The PDK used here is ASAP7 with modified .lib files: the timing, capacitance and power values were changed, while the .lef, .gds and wire RC files are unchanged. All results below are for the modified .lib, and differ from what the original PDK gives.

### src/rtl/bmux_pkg.sv
// rtl/bmux_pkg.sv - shared select codes and constant helpers for the B-bus value pipe
package bmux_pkg;

  localparam logic [2:0] SEL_ZERO   = 3'd0;
  localparam logic [2:0] SEL_CON_2  = 3'd1;
  localparam logic [2:0] SEL_CON_N4 = 3'd2;
  localparam logic [2:0] SEL_IRBROF = 3'd3;
  localparam logic [2:0] SEL_IRLSOF = 3'd4;
  localparam logic [2:0] SEL_PFX    = 3'd5;

  localparam int CONST_MAX_W = 64;

  function automatic logic [CONST_MAX_W-1:0] width_mask(input int w);
    logic [CONST_MAX_W-1:0] m;
    if (w >= CONST_MAX_W) m = '1;
    else m = (64'd1 << w) - 64'd1;
    return m;
  endfunction

  function automatic logic [CONST_MAX_W-1:0] con_2(input int w);
    return 64'd2 & width_mask(w);
  endfunction

  // -4 in two's complement: every bit set except the two LSBs
  function automatic logic [CONST_MAX_W-1:0] con_n4(input int w);
    return ~64'd3 & width_mask(w);
  endfunction

  function automatic logic is_offset(input logic [2:0] sel);
    return (sel == SEL_IRBROF) || (sel == SEL_IRLSOF);
  endfunction

endpackage

### src/rtl/bmux_pipe_if.sv
// rtl/bmux_pipe_if.sv - request and result handshake bundle for bmux_pipe
interface bmux_pipe_if #(
  parameter int W = 16
);

  logic [2:0]   sel;
  logic         in_valid;
  logic         in_ready;
  logic [W-1:0] q;
  logic         q_valid;
  logic         q_ready;

  modport master (
    output sel,
    output in_valid,
    output q_ready,
    input  in_ready,
    input  q,
    input  q_valid
  );

  modport slave (
    input  sel,
    input  in_valid,
    input  q_ready,
    output in_ready,
    output q,
    output q_valid
  );

endinterface

### src/rtl/bmux_imm.sv
// rtl/bmux_imm.sv - combinational B-bus value generator (constants and sign-extended offsets)
module bmux_imm
  import bmux_pkg::*;
#(
  parameter int W        = 16,
  parameter int BROF_MSB = 9,
  parameter int LSOF_MSB = 6,
  parameter int PFX_W    = 8
) (
  input  logic [W-1:0]     irreg,
  input  logic [2:0]       sel,
  input  logic [PFX_W-1:0] ext,
  input  logic             ext_vld,
  output logic [W-1:0]     value,
  output logic             illegal
);

  localparam int BR_W = BROF_MSB + 1;
  localparam int LS_W = LSOF_MSB + 1;
  localparam int HI_MSB = (BROF_MSB > LSOF_MSB) ? BROF_MSB : LSOF_MSB;

  logic [BR_W-1:0] br_raw;
  logic [LS_W-1:0] ls_raw;

  // Branch offsets are halfword-scaled, so bit 0 of the field is forced to zero
  assign br_raw = {irreg[BROF_MSB:1], 1'b0};
  assign ls_raw = irreg[LSOF_MSB:0];

  generate
    if (HI_MSB < W - 1) begin : g_hi_sink
      logic unused_irreg_hi;
      assign unused_irreg_hi = ^irreg[W-1:HI_MSB+1];
    end
  endgenerate

  // Replicating the sign bit W times then casting to W both extends and drops excess bits
  always_comb begin
    value   = '0;
    illegal = 1'b0;
    case (sel)
      SEL_ZERO:   value = '0;
      SEL_CON_2:  value = W'(con_2(W));
      SEL_CON_N4: value = W'(con_n4(W));
      SEL_IRBROF: begin
        if (ext_vld) value = W'({{W{ext[PFX_W-1]}}, ext, br_raw});
        else         value = W'({{W{br_raw[BR_W-1]}}, br_raw});
      end
      SEL_IRLSOF: begin
        if (ext_vld) value = W'({{W{ext[PFX_W-1]}}, ext, ls_raw});
        else         value = W'({{W{ls_raw[LS_W-1]}}, ls_raw});
      end
      SEL_PFX:    value = '0;
      default:    illegal = 1'b1;
    endcase
  end

endmodule

### src/rtl/bmux_pipe.sv
// rtl/bmux_pipe.sv - registered B-bus value generator with prefix, handshake and error flag
module bmux_pipe
  import bmux_pkg::*;
#(
  parameter int W        = 16,
  parameter int BROF_MSB = 9,
  parameter int LSOF_MSB = 6,
  parameter int PFX_W    = 8
) (
  input  logic         clk,
  input  logic         rst_n,
  input  logic         ir_ld,
  input  logic [W-1:0] ir,
  input  logic         err_clr,
  output logic         err,
  bmux_pipe_if.slave   bus
);

  logic [W-1:0]     irreg;
  logic [PFX_W-1:0] ext;
  logic             ext_vld;
  logic [W-1:0]     q_reg;
  logic             q_valid_reg;
  logic [W-1:0]     imm_value;
  logic             imm_illegal;
  logic             accept;
  logic             accept_pfx;
  logic             accept_out;

  // Single output register without skid: a new request fits only if Q is empty or leaving now
  assign bus.in_ready = !q_valid_reg || bus.q_ready;
  assign accept       = bus.in_valid && bus.in_ready;
  assign accept_pfx   = accept && (bus.sel == SEL_PFX);
  assign accept_out   = accept && (bus.sel != SEL_PFX);

  assign bus.q       = q_reg;
  assign bus.q_valid = q_valid_reg;

  bmux_imm #(
    .W       (W),
    .BROF_MSB(BROF_MSB),
    .LSOF_MSB(LSOF_MSB),
    .PFX_W   (PFX_W)
  ) u_imm (
    .irreg  (irreg),
    .sel    (bus.sel),
    .ext    (ext),
    .ext_vld(ext_vld),
    .value  (imm_value),
    .illegal(imm_illegal)
  );

  always_ff @(posedge clk or negedge rst_n) begin
    if (!rst_n) begin
      irreg <= '0;
    end else if (ir_ld) begin
      irreg <= ir;
    end
  end

  always_ff @(posedge clk or negedge rst_n) begin
    if (!rst_n) begin
      ext     <= '0;
      ext_vld <= 1'b0;
    end else if (accept_pfx) begin
      ext     <= irreg[PFX_W-1:0];
      ext_vld <= 1'b1;
    end else if (accept_out && is_offset(bus.sel)) begin
      ext_vld <= 1'b0;
    end
  end

  // A prefix accept is not an output load, so a concurrent consume still empties Q
  always_ff @(posedge clk or negedge rst_n) begin
    if (!rst_n) begin
      q_reg       <= '0;
      q_valid_reg <= 1'b0;
    end else if (accept_out) begin
      q_reg       <= imm_value;
      q_valid_reg <= 1'b1;
    end else if (bus.q_ready) begin
      q_valid_reg <= 1'b0;
    end
  end

  always_ff @(posedge clk or negedge rst_n) begin
    if (!rst_n) begin
      err <= 1'b0;
    end else if (accept_out && imm_illegal) begin
      err <= 1'b1;
    end else if (err_clr) begin
      err <= 1'b0;
    end
  end

endmodule

### src/flat_wrapper.sv
// flat-port wrapper written by rule: the top's interface ports become plain ports
module bmux_pipe_flat import bmux_pkg::*;
#(
  parameter int W        = 16,
  parameter int BROF_MSB = 9,
  parameter int LSOF_MSB = 6,
  parameter int PFX_W    = 8
)
  (clk, rst_n, ir_ld, ir, err_clr, err, bus_sel, bus_in_valid, bus_q_ready, bus_in_ready, bus_q, bus_q_valid);
  bmux_pipe_if #(.W(W)) bus_i ();
  input  logic clk;
  input  logic rst_n;
  input  logic ir_ld;
  input  logic [W-1:0] ir;
  input  logic err_clr;
  output logic err;
  input wire logic [$bits(bus_i.sel)-1:0] bus_sel;
  input wire logic [$bits(bus_i.in_valid)-1:0] bus_in_valid;
  input wire logic [$bits(bus_i.q_ready)-1:0] bus_q_ready;
  output wire logic [$bits(bus_i.in_ready)-1:0] bus_in_ready;
  output wire logic [$bits(bus_i.q)-1:0] bus_q;
  output wire logic [$bits(bus_i.q_valid)-1:0] bus_q_valid;
  assign bus_i.sel = bus_sel;
  assign bus_i.in_valid = bus_in_valid;
  assign bus_i.q_ready = bus_q_ready;
  assign bus_in_ready = bus_i.in_ready;
  assign bus_q = bus_i.q;
  assign bus_q_valid = bus_i.q_valid;
  bmux_pipe #(.W(W), .BROF_MSB(BROF_MSB), .LSOF_MSB(LSOF_MSB), .PFX_W(PFX_W)) u_core (.clk(clk), .rst_n(rst_n), .ir_ld(ir_ld), .ir(ir), .err_clr(err_clr), .err(err), .bus(bus_i));
endmodule
### config.mk
export PLATFORM = asap7
export DESIGN_NAME = bmux_pipe_flat
export DESIGN_NICKNAME = d
export VERILOG_FILES = /design/src/rtl/bmux_pkg.sv /design/src/rtl/bmux_pipe_if.sv /design/src/rtl/bmux_imm.sv /design/src/rtl/bmux_pipe.sv /design/src/flat_wrapper.sv
export SDC_FILE = /design/constraint.sdc
export NUM_CORES = 1
export LEC_CHECK = 0
export ABC_AREA = 1
export BUFFER_PORTS_ARGS = -buffer_cell BUFx2_ASAP7_75t_R
export CORE_MARGIN = 1.2
export CORE_UTILIZATION = 45
export CORNER = TC
export DETAILED_ROUTE_END_ITERATION = 16
export PLACE_DENSITY = 0.68
export SLEW_MARGIN = 0
export SYNTH_ARGS = -nofsm -noshare
export SYNTH_HDL_FRONTEND = slang
export SYNTH_SLANG_ARGS = --single-unit
export TC_NLDM_LIB_FILES = /design/modified/asap7sc7p5t_AO_RVT_TT_nldm_211120.lib /design/modified/asap7sc7p5t_INVBUF_RVT_TT_nldm_220122.lib /design/modified/asap7sc7p5t_OA_RVT_TT_nldm_211120.lib /design/modified/asap7sc7p5t_SIMPLE_RVT_TT_nldm_211120.lib /design/modified/asap7sc7p5t_SEQ_RVT_TT_nldm_220123.lib
### constraint.sdc
# times in ps, capacitances in fF
create_clock -name clk -period 310 [get_ports clk]
set_input_delay 77.5 -clock clk [delete_from_list [all_inputs] [get_ports clk]]
set_output_delay 77.5 -clock clk [all_outputs]
set_load 3 [all_outputs]
### asap7_excerpts/config.mk
# Excerpt of asap7/config.mk
# The design's config.mk overrides what is set with ?=.
export DONT_USE_CELLS          = *x1p*_ASAP7* *xp*_ASAP7*
export DONT_USE_CELLS          += SDF* ICG*
export IO_PLACER_H             ?= M4
export IO_PLACER_V             ?= M5
export PLACE_DENSITY ?= 0.60
export MIN_ROUTING_LAYER       ?= M2
export MIN_CLK_ROUTING_LAYER   ?= M4
export MAX_ROUTING_LAYER       ?= M7
### asap7_excerpts/tech.lef
# Excerpt of asap7/lef/asap7_tech_1x_201209.lef
LAYER M1
  TYPE ROUTING ;
  DIRECTION VERTICAL ;
  PITCH 0.036 ;
  WIDTH 0.018 ;
END M1
LAYER M2
  TYPE ROUTING ;
  DIRECTION HORIZONTAL ;
  WIDTH 0.018 ;
  PITCH 0.045 0.036 ;
END M2
LAYER M3
  TYPE ROUTING ;
  DIRECTION VERTICAL ;
  PITCH 0.036 ;
  WIDTH 0.018 ;
END M3
LAYER M4
  TYPE ROUTING ;
  DIRECTION HORIZONTAL ;
  PITCH 0.048 ;
  WIDTH 0.024 ;
END M4
LAYER M5
  TYPE ROUTING ;
  DIRECTION VERTICAL ;
  PITCH 0.048 ;
  WIDTH 0.024 ;
END M5
LAYER M6
  TYPE ROUTING ;
  DIRECTION HORIZONTAL ;
  PITCH 0.064 ;
  WIDTH 0.032 ;
END M6
LAYER M7
  TYPE ROUTING ;
  DIRECTION VERTICAL ;
  PITCH 0.064 ;
  WIDTH 0.032 ;
  TYPE ROUTING ;
  DIRECTION VERTICAL ;
END M7
# Excerpt of asap7/lef/asap7sc7p5t_28_R_1x_220121a.lef
SITE asap7sc7p5t
  CLASS CORE ;
  SIZE 0.054 BY 0.270 ;
END asap7sc7p5t
### asap7_excerpts/setRC.tcl
# Excerpt of asap7/setRC.tcl
# Resistance in kohm and capacitance in fF, per um of wire. Final timing uses extracted values instead.
set_layer_rc -layer M2 -resistance 4.62311E-02 -capacitance 1.84542E-01
set_layer_rc -layer M3 -resistance 3.63251E-02 -capacitance 1.53955E-01
set_layer_rc -layer M4 -resistance 2.03083E-02 -capacitance 1.89434E-01
set_layer_rc -layer M5 -resistance 1.93005E-02 -capacitance 1.71593E-01
set_layer_rc -layer M6 -resistance 1.18619E-02 -capacitance 1.76146E-01
set_layer_rc -layer M7 -resistance 1.25311E-02 -capacitance 1.47030E-01
set_wire_rc -signal -resistance 3.23151E-02 -capacitance 1.73323E-01
set_wire_rc -clock -resistance 5.13971E-02 -capacitance 1.44549E-01
### asap7_excerpts/modified/cells.lib
/* modified .lib (not the original values) */
/* Excerpt of the modified library that the flow read. It holds, for a selection of cell families,
   the type with the most instances after synthesis of run 1. Some cells of the worst setup path
   after layout of run 1 are included. Delay tables are given for some arcs of that path, cut to the
   rows and columns near its slews and loads. The other tables are samples, cut to their first index
   points. All files have the units and conditions of the first. Everything else is left out. */
/* /design/modified/asap7sc7p5t_AO_RVT_TT_nldm_211120.lib (modified) */
library (asap7sc7p5t_AO_RVT_TT_nldm_211120) {
  delay_model : table_lookup;
  capacitive_load_unit (1,ff);
  leakage_power_unit : "1pW";
  time_unit : "1ps";
  voltage_unit : "1V";
  nom_voltage : 0.7;
  lu_table_template (delay_template_7x7_x1) {
    variable_1 : input_net_transition;
    variable_2 : total_output_net_capacitance;
  }
  power_lut_template (power_template_7x7_x1) {
    variable_1 : input_transition_time;
    variable_2 : total_output_net_capacitance;
  }
  cell (AOI21x1_ASAP7_75t_R) {
    area : 0.11664;
    leakage_power () {
      value : 205.674;
    }
    pin (Y) {
      direction : output;
      function : "(!A1 * !B) + (!A2 * !B)";
      max_capacitance : 23.04;
      timing () {
        related_pin : "A1";
        timing_sense : negative_unate;
        timing_type : combinational;
        cell_fall (delay_template_7x7_x1) {
          index_1 ("40, 80, 160");
          index_2 ("0.72, 1.44");
          values ( \
            "11.1464, 13.5675", \
            "14.4104, 17.6726", \
            "18.652, 22.9642" \
          );
        }
      }
      internal_power () {
        related_pin : "B";
        when : "(!A1 * !A2)";
        rise_power (power_template_7x7_x1) {
          index_1 ("5, 10");
          index_2 ("0.36, 0.72");
          values ( \
            "0.218145, 0.221539", \
            "0.213204, 0.217426" \
          );
        }
      }
    }
    pin (A1) {
      direction : input;
      capacitance : 1.13477;
    }
    pin (A2) {
      direction : input;
      capacitance : 0.982555;
    }
    pin (B) {
      direction : input;
      capacitance : 1.15706;
    }
  }
}
/* /design/modified/asap7sc7p5t_INVBUF_RVT_TT_nldm_220122.lib (modified) */
library (asap7sc7p5t_INVBUF_RVT_TT_nldm_211120) {
  lu_table_template (delay_template_7x7_x1) {
    variable_1 : input_net_transition;
    variable_2 : total_output_net_capacitance;
  }
  cell (BUFx2_ASAP7_75t_R) {
    area : 0.0729;
    leakage_power () {
      value : 180.082;
    }
    pin (Y) {
      direction : output;
      function : "A";
      max_capacitance : 92.16;
      timing () {
        related_pin : "A";
        timing_sense : positive_unate;
        timing_type : combinational;
        cell_rise (delay_template_7x7_x1) {
          index_1 ("5, 10");
          index_2 ("5.76, 11.52");
          values ( \
            "16.4557, 23.6331", \
            "17.5962, 24.7308" \
          );
        }
      }
    }
    pin (A) {
      direction : input;
      capacitance : 0.721277;
    }
  }
  cell (INVx1_ASAP7_75t_R) {
    area : 0.04374;
    leakage_power () {
      value : 115.107;
    }
    pin (Y) {
      direction : output;
      function : "!A";
      max_capacitance : 46.08;
    }
    pin (A) {
      direction : input;
      capacitance : 0.725316;
    }
  }
  cell (INVx4_ASAP7_75t_R) {
    area : 0.08748;
    pin (Y) {
      direction : output;
      function : "!A";
      max_capacitance : 184.32;
      timing () {
        related_pin : "A";
        timing_sense : negative_unate;
        timing_type : combinational;
        cell_fall (delay_template_7x7_x1) {
          index_1 ("20, 40, 80");
          index_2 ("5.76, 11.52, 23.04");
          values ( \
            "11.755, 16.4283, 24.9422", \
            "15.6645, 21.9522, 31.4911", \
            "20.7416, 29.4701, 42.2107" \
          );
        }
      }
    }
    pin (A) {
      direction : input;
      capacitance : 2.73365;
    }
  }
}
/* /design/modified/asap7sc7p5t_OA_RVT_TT_nldm_211120.lib (modified) */
library (asap7sc7p5t_OA_RVT_TT_nldm_211120) {
  lu_table_template (delay_template_7x7_x1) {
    variable_1 : input_net_transition;
    variable_2 : total_output_net_capacitance;
  }
  cell (OA21x2_ASAP7_75t_R) {
    area : 0.10206;
    leakage_power () {
      value : 252.507;
    }
    pin (Y) {
      direction : output;
      function : "(A1 * B) + (A2 * B)";
      max_capacitance : 92.16;
      timing () {
        related_pin : "A1";
        timing_sense : positive_unate;
        timing_type : combinational;
        cell_rise (delay_template_7x7_x1) {
          index_1 ("5, 10, 20");
          index_2 ("1.44, 2.88, 5.76");
          values ( \
            "20.4039, 23.9713, 30.1632", \
            "21.8751, 25.4401, 31.6243", \
            "25.0772, 28.5881, 34.7832" \
          );
        }
      }
    }
    pin (A1) {
      direction : input;
      capacitance : 0.687808;
    }
    pin (A2) {
      direction : input;
      capacitance : 0.725265;
    }
    pin (B) {
      direction : input;
      capacitance : 0.710091;
    }
  }
}
/* /design/modified/asap7sc7p5t_SIMPLE_RVT_TT_nldm_211120.lib (modified) */
library (asap7sc7p5t_SIMPLE_RVT_TT_nldm_211120) {
  lu_table_template (delay_template_7x7_x1) {
    variable_1 : input_net_transition;
    variable_2 : total_output_net_capacitance;
  }
  power_lut_template (power_template_7x7_x1) {
    variable_1 : input_transition_time;
    variable_2 : total_output_net_capacitance;
  }
  cell (NAND2x1_ASAP7_75t_R) {
    area : 0.08748;
    leakage_power () {
      value : 133.204;
    }
    pin (Y) {
      direction : output;
      function : "(!A) + (!B)";
      max_capacitance : 46.08;
      internal_power () {
        related_pin : "B";
        rise_power (power_template_7x7_x1) {
          index_1 ("5, 10, 20");
          index_2 ("0.72, 1.44");
          values ( \
            "0.211346, 0.219753", \
            "0.203031, 0.209618", \
            "0.194806, 0.199818" \
          );
        }
      }
    }
    pin (A) {
      direction : input;
      capacitance : 1.18822;
    }
    pin (B) {
      direction : input;
      capacitance : 1.1884;
    }
  }
  cell (NAND3x2_ASAP7_75t_R) {
    area : 0.2916;
    pin (Y) {
      direction : output;
      function : "(!A) + (!B) + (!C)";
      max_capacitance : 92.16;
      timing () {
        related_pin : "A";
        timing_sense : negative_unate;
        timing_type : combinational;
        cell_rise (delay_template_7x7_x1) {
          index_1 ("5, 10, 20");
          index_2 ("23.04, 46.08");
          values ( \
            "42.0571, 77.853", \
            "43.508, 79.3166", \
            "46.3914, 82.2947" \
          );
        }
      }
    }
    pin (A) {
      direction : input;
      capacitance : 3.17261;
    }
    pin (B) {
      direction : input;
      capacitance : 3.10124;
    }
    pin (C) {
      direction : input;
      capacitance : 2.8616;
    }
  }
  cell (NOR2x1_ASAP7_75t_R) {
    area : 0.08748;
    leakage_power () {
      value : 127.197;
    }
    pin (Y) {
      direction : output;
      function : "(!A * !B)";
      max_capacitance : 46.08;
    }
    pin (A) {
      direction : input;
      capacitance : 1.1816;
    }
    pin (B) {
      direction : input;
      capacitance : 1.20027;
    }
  }
  cell (NOR2x2_ASAP7_75t_R) {
    area : 0.1458;
    pin (Y) {
      direction : output;
      function : "(!A * !B)";
      max_capacitance : 92.16;
      timing () {
        related_pin : "B";
        timing_sense : negative_unate;
        timing_type : combinational;
        cell_rise (delay_template_7x7_x1) {
          index_1 ("20, 40");
          index_2 ("11.52, 23.04");
          values ( \
            "28.8469, 48.3951", \
            "34.4846, 54.0972" \
          );
        }
      }
    }
    pin (A) {
      direction : input;
      capacitance : 2.27833;
    }
    pin (B) {
      direction : input;
      capacitance : 2.41998;
    }
  }
  cell (TIEHIx1_ASAP7_75t_R) {
    area : 0.04374;
    leakage_power () {
      value : 1.51692;
    }
    pin (H) {
      direction : output;
      function : "1";
    }
  }
}
/* /design/modified/asap7sc7p5t_SEQ_RVT_TT_nldm_220123.lib (modified) */
library (asap7sc7p5t_SEQ_RVT_TT_nldm_220123) {
  lu_table_template (delay_template_7x7) {
    variable_1 : input_net_transition;
    variable_2 : total_output_net_capacitance;
  }
  power_lut_template (passive_power_template_7x1) {
    variable_1 : input_transition_time;
  }
  cell (DFFASRHQNx1_ASAP7_75t_R) {
    area : 0.37908;
    leakage_power () {
      value : 343.38;
    }
    pin (QN) {
      direction : output;
      function : "IQN";
      max_capacitance : 46.08;
      timing () {
        related_pin : "CLK";
        timing_sense : non_unate;
        timing_type : rising_edge;
        cell_rise (delay_template_7x7) {
          index_1 ("5, 10");
          index_2 ("0.72, 1.44, 2.88");
          values ( \
            "40.0031, 44.0486, 50.7012", \
            "41.3483, 45.3926, 52.0497" \
          );
        }
      }
    }
    pin (CLK) {
      direction : input;
      capacitance : 0.615656;
      internal_power () {
        when : "(!D * !RESETN * !SETN * !QN)";
        rise_power (passive_power_template_7x1) {
          index_1 ("5, 10, 20");
          values ( \
            "0.176229, 0.174311, 0.17109" \
          );
        }
      }
    }
    pin (D) {
      direction : input;
      capacitance : 0.747033;
    }
    pin (RESETN) {
      direction : input;
      capacitance : 0.983921;
    }
    pin (SETN) {
      direction : input;
      capacitance : 1.43567;
    }
    ff (IQN,IQNN) {
      clear : "!SETN";
      clocked_on : "CLK";
      next_state : "!D";
      preset : "!RESETN";
    }
  }
}
# results with the modified .lib
; ---- After elaboration in Yosys (flattened, before gate mapping)
; Cells that the tools add are included.
[word_totals]
ff_bits = 37
input_bits = 25
output_inout_bits = 19
elab_cells = 35
[op_classes]
n_eq_ne = 6
muxes = 10
reduce_logical = 13
[ops]
columns = operator, n
row1 = $pmux W16 S4, 1
row2 = $mux W16, 2
row3 = $mux W1, 7
row4 = $eq A3 B2 Y1 const B, 2
row5 = $eq A3 B3 Y1 const B, 2
row6 = $reduce_bool A2 Y1, 3
row7 = $reduce_or A6 Y1, 1
row8 = $logic_and A1 B1 Y1, 5
row9 = $eq A3 B1 Y1 const B, 1
row10 = $logic_not A3 Y1, 1
row11 = $ne A3 B3 Y1 const B, 1
row12 = $logic_or A1 B1 Y1, 2
row13 = $logic_not A1 Y1, 1

; ---- Depth between registers and ports, before layout
; Gate-level depths: netlist of run 1.
[depth]
ltp_word = 7
depth_mapped = 6
mapped_depth_nobuf = 5

; ---- Cells and area by module
; Synthesis of run 1 repeated with hierarchy kept, for this count alone.
[unflattened]
hier_cells = 285
area_unflattened_um2 = 37.339
[modules_own_cells]
columns = module, n_inst, cells_each, area_each_um2, seq_area_each_um2
row1 = bmux_pipe, 1, 213, 30.472, 16.300
row2 = bmux_imm, 1, 72, 6.867, 0.000

; ---- Worst setup path before layout of run 1
; OpenSTA, ideal clock, no wires.
[synth_path]
path_type = in2reg
start = in bus_q_ready
end = reg u_core.q_reg[2], in the netlist u_core.bus.q[2]
setup_time_ps = 15.3
t_arrival_ps = 179.2
required_ps = 294.7
slack_ps = 115.6
stages = 6
n_path_buf = 1
cell_sequence = INVx1 > AOI21x1 > NAND2x2 > NOR2x2 > BUFx6f > AOI21x1
[synth_via]
elab_chain_len = 3
[synth_rtl]
columns = item, line
row1 = from (decl), flat_wrapper.sv:19  ; input wire logic [$bits(bus_i.q_ready)-1:0] bus_q_ready;
row2 = $logic_or A1 B1 Y1, bmux_pipe.sv:31  ; assign bus.in_ready = !q_valid_reg || bus.q_ready;
row3 = $logic_and A1 B1 Y1, bmux_pipe.sv:32  ; assign accept = bus.in_valid && bus.in_ready;
row4 = $logic_and A1 B1 Y1, bmux_pipe.sv:34  ; assign accept_out = accept && (bus.sel != SEL_PFX);
row5 = to (signal assigned), bmux_pipe.sv:79  ; q_reg <= imm_value;
row6 = to (decl), bmux_pipe.sv:22  ; logic [W-1:0] q_reg;
; Every way passes these cells.
; A chain may end at the register's enable or synchronous reset.

; ---- Worst setup path in the final report of run 1
[layout_path]
start = in bus_sel[1]
end = reg u_core.q_reg[13], in the netlist u_core.bus.q[13]
[layout_via]
elab_chain_len = 2
word_cells_on_any_way = 7
classes_between = eq/ne: 5 / mux: 1 / reduce/logical: 1
[layout_rtl]
columns = item, line
row1 = from (decl), flat_wrapper.sv:17  ; input wire logic [$bits(bus_i.sel)-1:0] bus_sel;
row2 = $eq A3 B3 Y1 (tied with other cells), bmux_imm.sv:40  ; case (sel)
row3 = $pmux W16 S4 or $logic_and A1 B1 Y1 (tied branches), "bmux_imm.sv:40, bmux_pipe.sv:34"
; Several ways; a longest one is shown, not always the timed one.

; ---- Cells and area after synthesis of run 1, for the excerpt's cell types
[synth_cell_usage]
columns = cell_type, n, area_um2
row1 = AOI21x1, 47, 5.482
row2 = DFFASRHQNx1, 37, 14.026
row3 = INVx1, 33, 1.443
row4 = NAND2x1, 28, 2.449
row5 = NOR2x1, 13, 1.137
row6 = BUFx2, 5, 0.364
row7 = NOR2x2, 2, 0.292
row8 = NAND3x2, 1, 0.292
row9 = OA21x2, 1, 0.102
row10 = INVx4, 1, 0.087
row11 = TIEHIx1, 1, 0.044
row12 = types not in the excerpt (10), 39, 4.243
row13 = total, 208, 29.962

; ---- Cell delays on the worst setup path of the routed design of run 1
; Loads are pin plus wire capacitance. Wire resistance can move a delay away from a plain table lookup.
[layout_path_start]
path_type = in2reg
input_arrival_ps = 77.5
[layout_path_arcs]
columns = cell_type, pins, edge_in_out, wire_delay_in_ps, input_slew_ps, output_load_fF, cell_delay_ps
row1 = BUFx2, A to Y, rise to rise, 0.1, 0.2, 8.48, 18.5
row2 = INVx4, A to Y, rise to fall, 0.5, 26.5, 6.04, 13.0
row3 = NAND3x2, A to Y, fall to rise, 0.6, 15.3, 24.35, 44.7
row4 = NAND2x2, B to Y, rise to fall, 3.7, 100.5, 4.18, 21.1
row5 = NOR2x2, B to Y, fall to rise, 0.3, 27.6, 17.21, 39.2
row6 = AOI21x1, A1 to Y, rise to fall, 3.1, 74.1, 0.82, 14.4
[layout_path_end]
t_arrival_ps = 236.6
required_ps = 338.0
slack_ps = 101.3

# results with the modified .lib
==> impl_metrics.csv, run 1 <==
group,metric,value,unit
routing,dr_total_vias,1934,
routing,drt_iter0_drc,27,
synth,syn_area,29.96,sq um
timing,fmax,4792,MHz
timing,hold_viol,0,
timing,rsz0062_at_grt,"false",
synth,yosys_warnings,1,
timing,fin_crit,208.7,ps
critical_path,crit_buf_inv,2,
routing,wl_per_cell,1.484,um
critical_path,startpoint_type,"input pin",
clock_tree,htreeDepth,2,
critical_path,crit_slowest_cell,"NAND3x2",
worst_hold_path,hp-start,"u_core.irreg[2]$_DFFE_PN0P_",
critical_path,crit_family,"simple AND/OR/NAND/NOR gates",
placed_design,place.gp.congestion,0.5335,
cells_and_area,largest_reg_flops,16,
floorplanning,chipWidth,10.56,um
routing,drc,0,
clock_tree,clock_latency,35,ps
floorplanning,dieArea,111.5,sq um
clock_tree,cts_buffers,5,
synth,synth-seq-cells,37,
global_route,grt_pass1_wl,847,um
critical_path,arrival,237,ps
timing,slew_headroom,58.19,%
placed_design,dp_hpwl,385.2,um
timing,finalSetupViolations,0,
routing,via_per_inst,5.672,
timing,fin_crit_sh,67.31,%
cells_and_area,fin_nets,308,
synth,synthCells,208,
clock_tree,hold_buffers,0,
timing,tightest_slew,133.8,ps
timing,slew_violations,0,
critical_path,required,338,ps
synth,avgSynthCellArea,0.1440,sq um
status,status,"completed",
clock_tree,cts-root-buf,"BUFx2",
floorplanning,coreArea,63.42,sq um
worst_hold_path,min_path_type,"reg2reg",
cells_and_area,fillerInstances,387,
floorplanning,placementRows,29,
routing,drt-total-wl,506,um
routing,first_pass_iters,2,
clock_tree,cts_resized,0,
cells_and_area,diodes,0,
critical_path,reg2reg_from,"u_core.irreg[6]$_DFFE_PN0P_",
cells_and_area,fin_cells,341,
floorplanning,pin_count,44,
power_and_ir_drop,power.density,9229,nW/um^2
timing,clock_skew,3.918,ps
synth,yosysSeqAreaShare,46.81,%
clock_tree,tritoncts,"built",
cells_and_area,fin_area,36.11,sq um
timing,setup_tns,0,ps
floorplanning,start_util,47.24,%
cells_and_area,drive_above_1_share,19.43,%
critical_path,cp-end-kind,"flip-flop",
clock_tree,cts_setup_buffers,0,
cells_and_area,post-route-util,56.94,%
floorplanning,chipHeight,10.56,um
flow_run,drv_cap,0,
critical_path,critical_path_class,"in2reg",
power_and_ir_drop,irDropWorstVdd,2340,uV
routing,ant_nets,0,
global_route,first_global_vias,1916,
synth,synthDistinctLibCells,21,
global_route,grt_use_total,5.894,%
critical_path,crit_path_start,"bus_sel[1]",
power_and_ir_drop,p_leak,0.02936,uW
clock_tree,clk_path_buf_depth,2,
critical_path,path_cells,"BUFx2 -> INVx4 -> NAND3x2 -> NAND2x2 -> NOR2x2 -> AOI21x1",
cells_and_area,syn2layout_area_growth,20.54,%
placed_design,port_buffers,37,
global_route,grt_overflow_total,0,
clock_tree,clk_pin_slew,25,ps
critical_path,cp_max_fo,18,
critical_path,max_stage_delay,45,ps
placed_design,dp.cells,334,
placed_design,dpl_cell_area,35.50,sq um
clock_tree,cts_sinks,37,
global_route,grt_max_degree,38,
==> placed cells by master (no fill, tap or decap) <==
master and n:
AO21x1 19, AO22x1 1, AO32x1 1, AOI21x1 47
AOI22x1 9, BUFx2 43, BUFx3 1, BUFx8 1
DFFASRHQNx1 37, INVx1 33, INVx2 3, INVx3 1
INVx4 1, NAND2x1 28, NAND2x2 1, NAND3x1 2
NAND3x2 1, NOR2x1 13, NOR2x2 2, NOR3x1 1
OA21x2 1, TIEHIx1 37
==> path summary, 6_finish.rpt <==
path | slack, ps | cells past startpoint | end
worst min-delay path | 47 | 1 | u_core.ext[2]$_DFFE_PN0P_
worst max register to register | 135 | 5 | u_core.bus.q[15]$_DFFE_PN0P_
worst max-delay path | 101 | 6 | u_core.bus.q[13]$_DFFE_PN0P_
max in group asynchronous | 216 | 1 | u_core.bus.q[13]$_DFFE_PN0P_
worst min register to register | 47 | 1 | u_core.ext[2]$_DFFE_PN0P_
min in group asynchronous | 63 | 1 | u_core.bus.q[1]$_DFFE_PN0P_
==> worst reg2reg max path, stage delays in order, from the launching register on <==
cell         delay [ps]
DFFASRHQNx1          64
INVx1                18
NAND2x1              30
NAND2x1              26
AOI22x1              11
AOI21x1              11
==> cell usage after synthesis <==
master | instances | share of area (%)
AOI21x1 | 47 | 18
DFFASRHQNx1 | 37 | 47
INVx1 | 33 | 4.8
NAND2x1 | 28 | 8.2
AO21x1 | 19 | 5.5
NOR2x1 | 13 | 3.8
AOI22x1 | 9 | 4.4
BUFx2 | 5 | 1.2
INVx2 | 3 | 0.58
NAND3x1 | 2 | 1.1
NOR2x2 | 2 | 0.97
AO22x1 | 1 | 0.44
AO32x1 | 1 | 0.39
BUFx6f | 1 | 0.49
INVx3 | 1 | 0.24
INVx4 | 1 | 0.29
NAND2x2 | 1 | 0.49
NAND3x2 | 1 | 0.97
NOR3x1 | 1 | 0.54
OA21x2 | 1 | 0.34
TIEHIx1 | 1 | 0.15
==> metrics by stage <==
| stage | power (uW) | worst slack, ps | hold WS, ps |
|---|---|---|---|
| finish | 333.3 | 101.3 | 46.79 |
| floorplan | 223.6 | 115.6 | 47.23 |
| global placement | 252.3 | 65.83 | 48.82 |
| detailed placement | 253.8 | 65.03 | 49.43 |
| global route | 346.8 | 94.93 | 48.93 |
| CTS | 335.5 | 101.6 | 47.48 |
==> layout make-up <==
type	instances	area, sq um	area share (%)
repair buffers	38	2.785	7.711
well taps	58	1.691	4.683
multi-input cells	126	13.60	37.67
flip-flops and latches	37	14.03	38.84
tie cells	37	1.618	4.481
clock buffers	7	0.6124	1.696
inverters	38	1.779	4.925
==> power breakdown <==
part | switching [uW] | total (uW) | internal [uW]
clock | 55.1 | 83.4 | 28.3
sequential | 12.4 | 111 | 98.4
combinational | 98.5 | 139 | 40.6
total | 166 | 333 | 167
==> layer usage <==
layer | wire length, um | track usage [%] | vias to the layer above
M5 | 22 | 2.221 | 0
M6 | 0 | 0 | 0
M2 | 202 | 12.25 | 1051
M4 | 31 | 2.324 | 25
M3 | 249 | 11.95 | 75
M1 | - | - | 783
M7 | 0 | 0 | -
==> kinds of logic (layout without fill, tap and decap cells) <==
logic type             count (synthesis)  after routing  synth area share, %
other                                  1             37               0.1460
AND/OR/NAND/NOR                       48             48                16.01
AO/OA/AOI/OAI                         78             78                29.39
buffers and inverters                 44             83                7.640
flip-flops                            37             37                46.81
Power figures use the tool's default switching activity.
==> run 2: changes to the inputs <==
--- a/config.mk
+++ b/config.mk
@@ -5,13 +5,13 @@
 export SDC_FILE = /design/constraint.sdc
 export NUM_CORES = 1
 export LEC_CHECK = 0
-export ABC_AREA = 1
+export ABC_AREA = 0
 export BUFFER_PORTS_ARGS = -buffer_cell BUFx2_ASAP7_75t_R
 export CORE_MARGIN = 1.2
 export CORE_UTILIZATION = 45
 export CORNER = TC
 export DETAILED_ROUTE_END_ITERATION = 16
-export PLACE_DENSITY = 0.68
+export PLACE_DENSITY = 0.69
 export SLEW_MARGIN = 0
 export SYNTH_ARGS = -nofsm -noshare
 export SYNTH_HDL_FRONTEND = slang
==> constraint.sdc (replaced) <==
# times in ps, capacitances in fF
create_clock -name clk -period 210 [get_ports clk]
set_input_delay 52.5 -clock clk [delete_from_list [all_inputs] [get_ports clk]]
set_output_delay 52.5 -clock clk [all_outputs]
set_load 3 [all_outputs]
# results with the modified .lib
==> impl_metrics.csv, run 2 <==
group,metric,value,unit
synth,synthAdderAreaFrac,0,%
synth,synthDistinctLibCells,25,
cells_and_area,fin_nets,288,
power_and_ir_drop,intPower,266.9,uW
placed_design,dpl_cell_area,33.40,sq um
placed_design,port_buffers,37,
power_and_ir_drop,clkPwrFrac,33.6,%
timing,fin_crit_sh,94.45,%
clock_tree,htreeDepth,2,
global_route,grt_use_total,6.135,%
power_and_ir_drop,switchingPower,212.9,uW
synth,yosysSeqAreaShare,51.58,%
cells_and_area,fin_cells,320,
floorplanning,chipWidth,10.17,um
synth,synth_comb_area_leader,"compound AO/OA/AOI/OAI gates",
synth,synth-async-reset-ratio,100.0,%
cells_and_area,fin_area,34.35,sq um
floorplanning,pin_count,44,
timing,finalSetupViolations,0,
worst_hold_path,min_path_type,"in2reg",
routing,dr_total_vias,1865,
synth,yosys.area_share.simple,17.96,%
synth,yosys-top-cells-count,"DFFASRHQNx1, INVx1, AO21x1, NAND2x1, NOR2x1",
critical_path,max_stage_delay,61,ps
placed_design,dp_hpwl,379.6,um
clock_tree,tritoncts,"built",
placed_design,place.gp.congestion,0.5546,
cells_and_area,layout_commonest_cell,"BUFx2",
synth,synth.largest_area_cell,"DFFASRHQNx1",
critical_path,crit_family,"flip-flops",
clock_tree,clk_path_buf_depth,2,
routing,drt-total-wl,491,um
timing,hold_viol,0,
floorplanning,dieArea,103.5,sq um
timing,clock_skew,3.812,ps
synth,yosys_warnings,1,
cells_and_area,drive_above_1_share,30.30,%
cells_and_area,diodes,0,
routing,drc,0,
synth,avgSynthCellArea,0.1511,sq um
timing,fmax,5042,MHz
synth,synth_xor_area_share,0,%
clock_tree,hold_buffers,0,
cells_and_area,multi_input_area,11.24,sq um
timing,tightest_slew,131.5,ps
timing,fin_crit,198.3,ps
routing,wl_per_cell,1.534,um
power_and_ir_drop,power.density,13970,nW/um^2
placed_design,dp.cells,312,
synth,yosysMostFrequentCell,"DFFASRHQNx1",
synth,synth_top_area_share,51.58,%
clock_tree,cts_buffers,5,
routing,ant_nets,0,
timing,slew_violations,0,
critical_path,arrival,146,ps
flow_run,drv_cap,0,
timing,setup_tns,0,ps
synth,synth_compound_area_share,23.38,%
power_and_ir_drop,power_frac_seq,36.2,%
cells_and_area,fillerInstances,324,
clock_tree,cts_resized,0,
critical_path,crit_buf_inv,1,
power_and_ir_drop,irDropWorstVdd,4003,uV
critical_path,critical_path_class,"reg2out",
critical_path,required,158,ps
clock_tree,cts-root-buf,"BUFx2",
critical_path,cp-end-kind,"output pin",
routing,first_pass_iters,4,
synth,synthCells,180,
clock_tree,cts_sinks,37,
global_route,grt_max_degree,38,
timing,slew_headroom,58.90,%
critical_path,cp_max_fo,4,
cells_and_area,ff_latch_area,14.03,sq um
cells_and_area,layout_common_cells,"BUFx2, DFFASRHQNx1, TIEHIx1",
power_and_ir_drop,switching_share,44.36,%
routing,via_per_inst,5.828,
synth,netlist_top_cells_area,"DFFASRHQNx1, AOI22x1, AO21x1",
floorplanning,coreArea,58.38,sq um
cells_and_area,largest_reg_flops,16,
synth,synthFlopType,"DFFASRHQNx1",
critical_path,startpoint_type,"flip-flop",
power_and_ir_drop,power_frac_comb,30.2,%
clock_tree,clk_pin_slew,28,ps
timing,rsz0062_at_grt,"false",
synth,syn_area,27.19,sq um
status,status,"completed",
cells_and_area,post-route-util,58.84,%
floorplanning,chipHeight,10.17,um
floorplanning,start_util,46.58,%
routing,drt_iter0_drc,22,
synth,synth-seq-cells,37,
clock_tree,cts_setup_buffers,0,
clock_tree,clock_latency,36,ps
global_route,first_global_vias,1774,
critical_path,path_cells,"OR2x4 -> BUFx2",
critical_path,crit_slowest_cell,"DFFASRHQNx1",
timing,whs,23.88,ps
cells_and_area,syn2layout_area_growth,26.33,%
global_route,grt_pass1_wl,796,um
power_and_ir_drop,p_leak,0.03132,uW
global_route,grt_overflow_total,0,
floorplanning,placementRows,28,
-- run 2: changes by cell type in the layout (fill, tap and decap cells not counted), sizes merged, moves of 4 or more --
cell	delta
AOI21	-41
AND2	+12
NAND2	-14
INV	-11
AO21	-4
AOI22	+4
BUF	+11
AO221	+5
-- run 2: path summary, 6_finish.rpt --
kind                                                 to                      startpoint  slack (ps)  depth (start not counted)
setup / recovery                           bus_in_ready  u_core.bus.q_valid$_DFFE_PN0P_          12                          2
hold / removal              u_core.irreg[1]$_DFFE_PN0P_                           ir[1]          24                          2
setup reg to reg            u_core.bus.q[3]$_DFFE_PN0P_  u_core.bus.q_valid$_DFFE_PN0P_          19                          5
hold reg to reg            u_core.bus.q[15]$_DFFE_PN0P_    u_core.bus.q[15]$_DFFE_PN0P_          42                          1
max in group asynchronous   u_core.bus.q[2]$_DFFE_PN0P_                           rst_n         144                          1
min in group asynchronous  u_core.bus.q[12]$_DFFE_PN0P_                           rst_n          35                          1
-- run 2: routing by layer --
layer	track usage (%)	up-vias	wire length, um
M4	2.925	20	51
M7	0	-	0
M2	13.51	1013	192
M5	2.206	0	19
M6	0	0	0
M3	11.57	99	228
M1	-	733	-
-- run 2: metrics by stage --
step,total power (uW),worst slack (ps)
after floorplan,276.1,19.17
after global placement,322.2,18.00
after detailed placement,323.6,16.88
after CTS,482.9,10.40
after global routing,498.4,5.714
final,479.9,11.66
-- run 2: cells by family after synthesis --
kind of cell           count (synthesis)
AND/OR/NAND/NOR                       54
AO/OA/AOI/OAI                         53
flip-flops                            37
buffers and inverters                 35
other                                  1
-- run 2: power by group through the flow --
| stage | Sequential, uW | Clock [uW] | Combinational, uW |
|---|---|---|---|
| 5_1_grt | 176 | 168 | 154 |
| 3_5_place_dp | 178 | 0 | 146 |
| 3_3_place_gp | 177 | 0 | 145 |
| 6_report | 174 | 161 | 145 |
| 4_1_cts | 174 | 162 | 146 |
| 2_1_floorplan | 173 | 0 | 103 |
-- run 2: area by class of cell --
type / instances / area share (%)
multi-input combinational: 107 / 32.72
tie: 37 / 4.711
sequential: 37 / 40.83
clock inverter: 1 / 0.2547
clock buffer: 7 / 2.504
inverter: 26 / 3.311
timing repair buffer: 49 / 10.91
tap: 56 / 4.754
-- run 2: worst register-to-register path: cells and delay by family (launching register included) --
kind                   cells  stage delay (ps)
AO/OA/AOI/OAI              3               72
buffers and inverters      2               44
flip-flops                 1               61
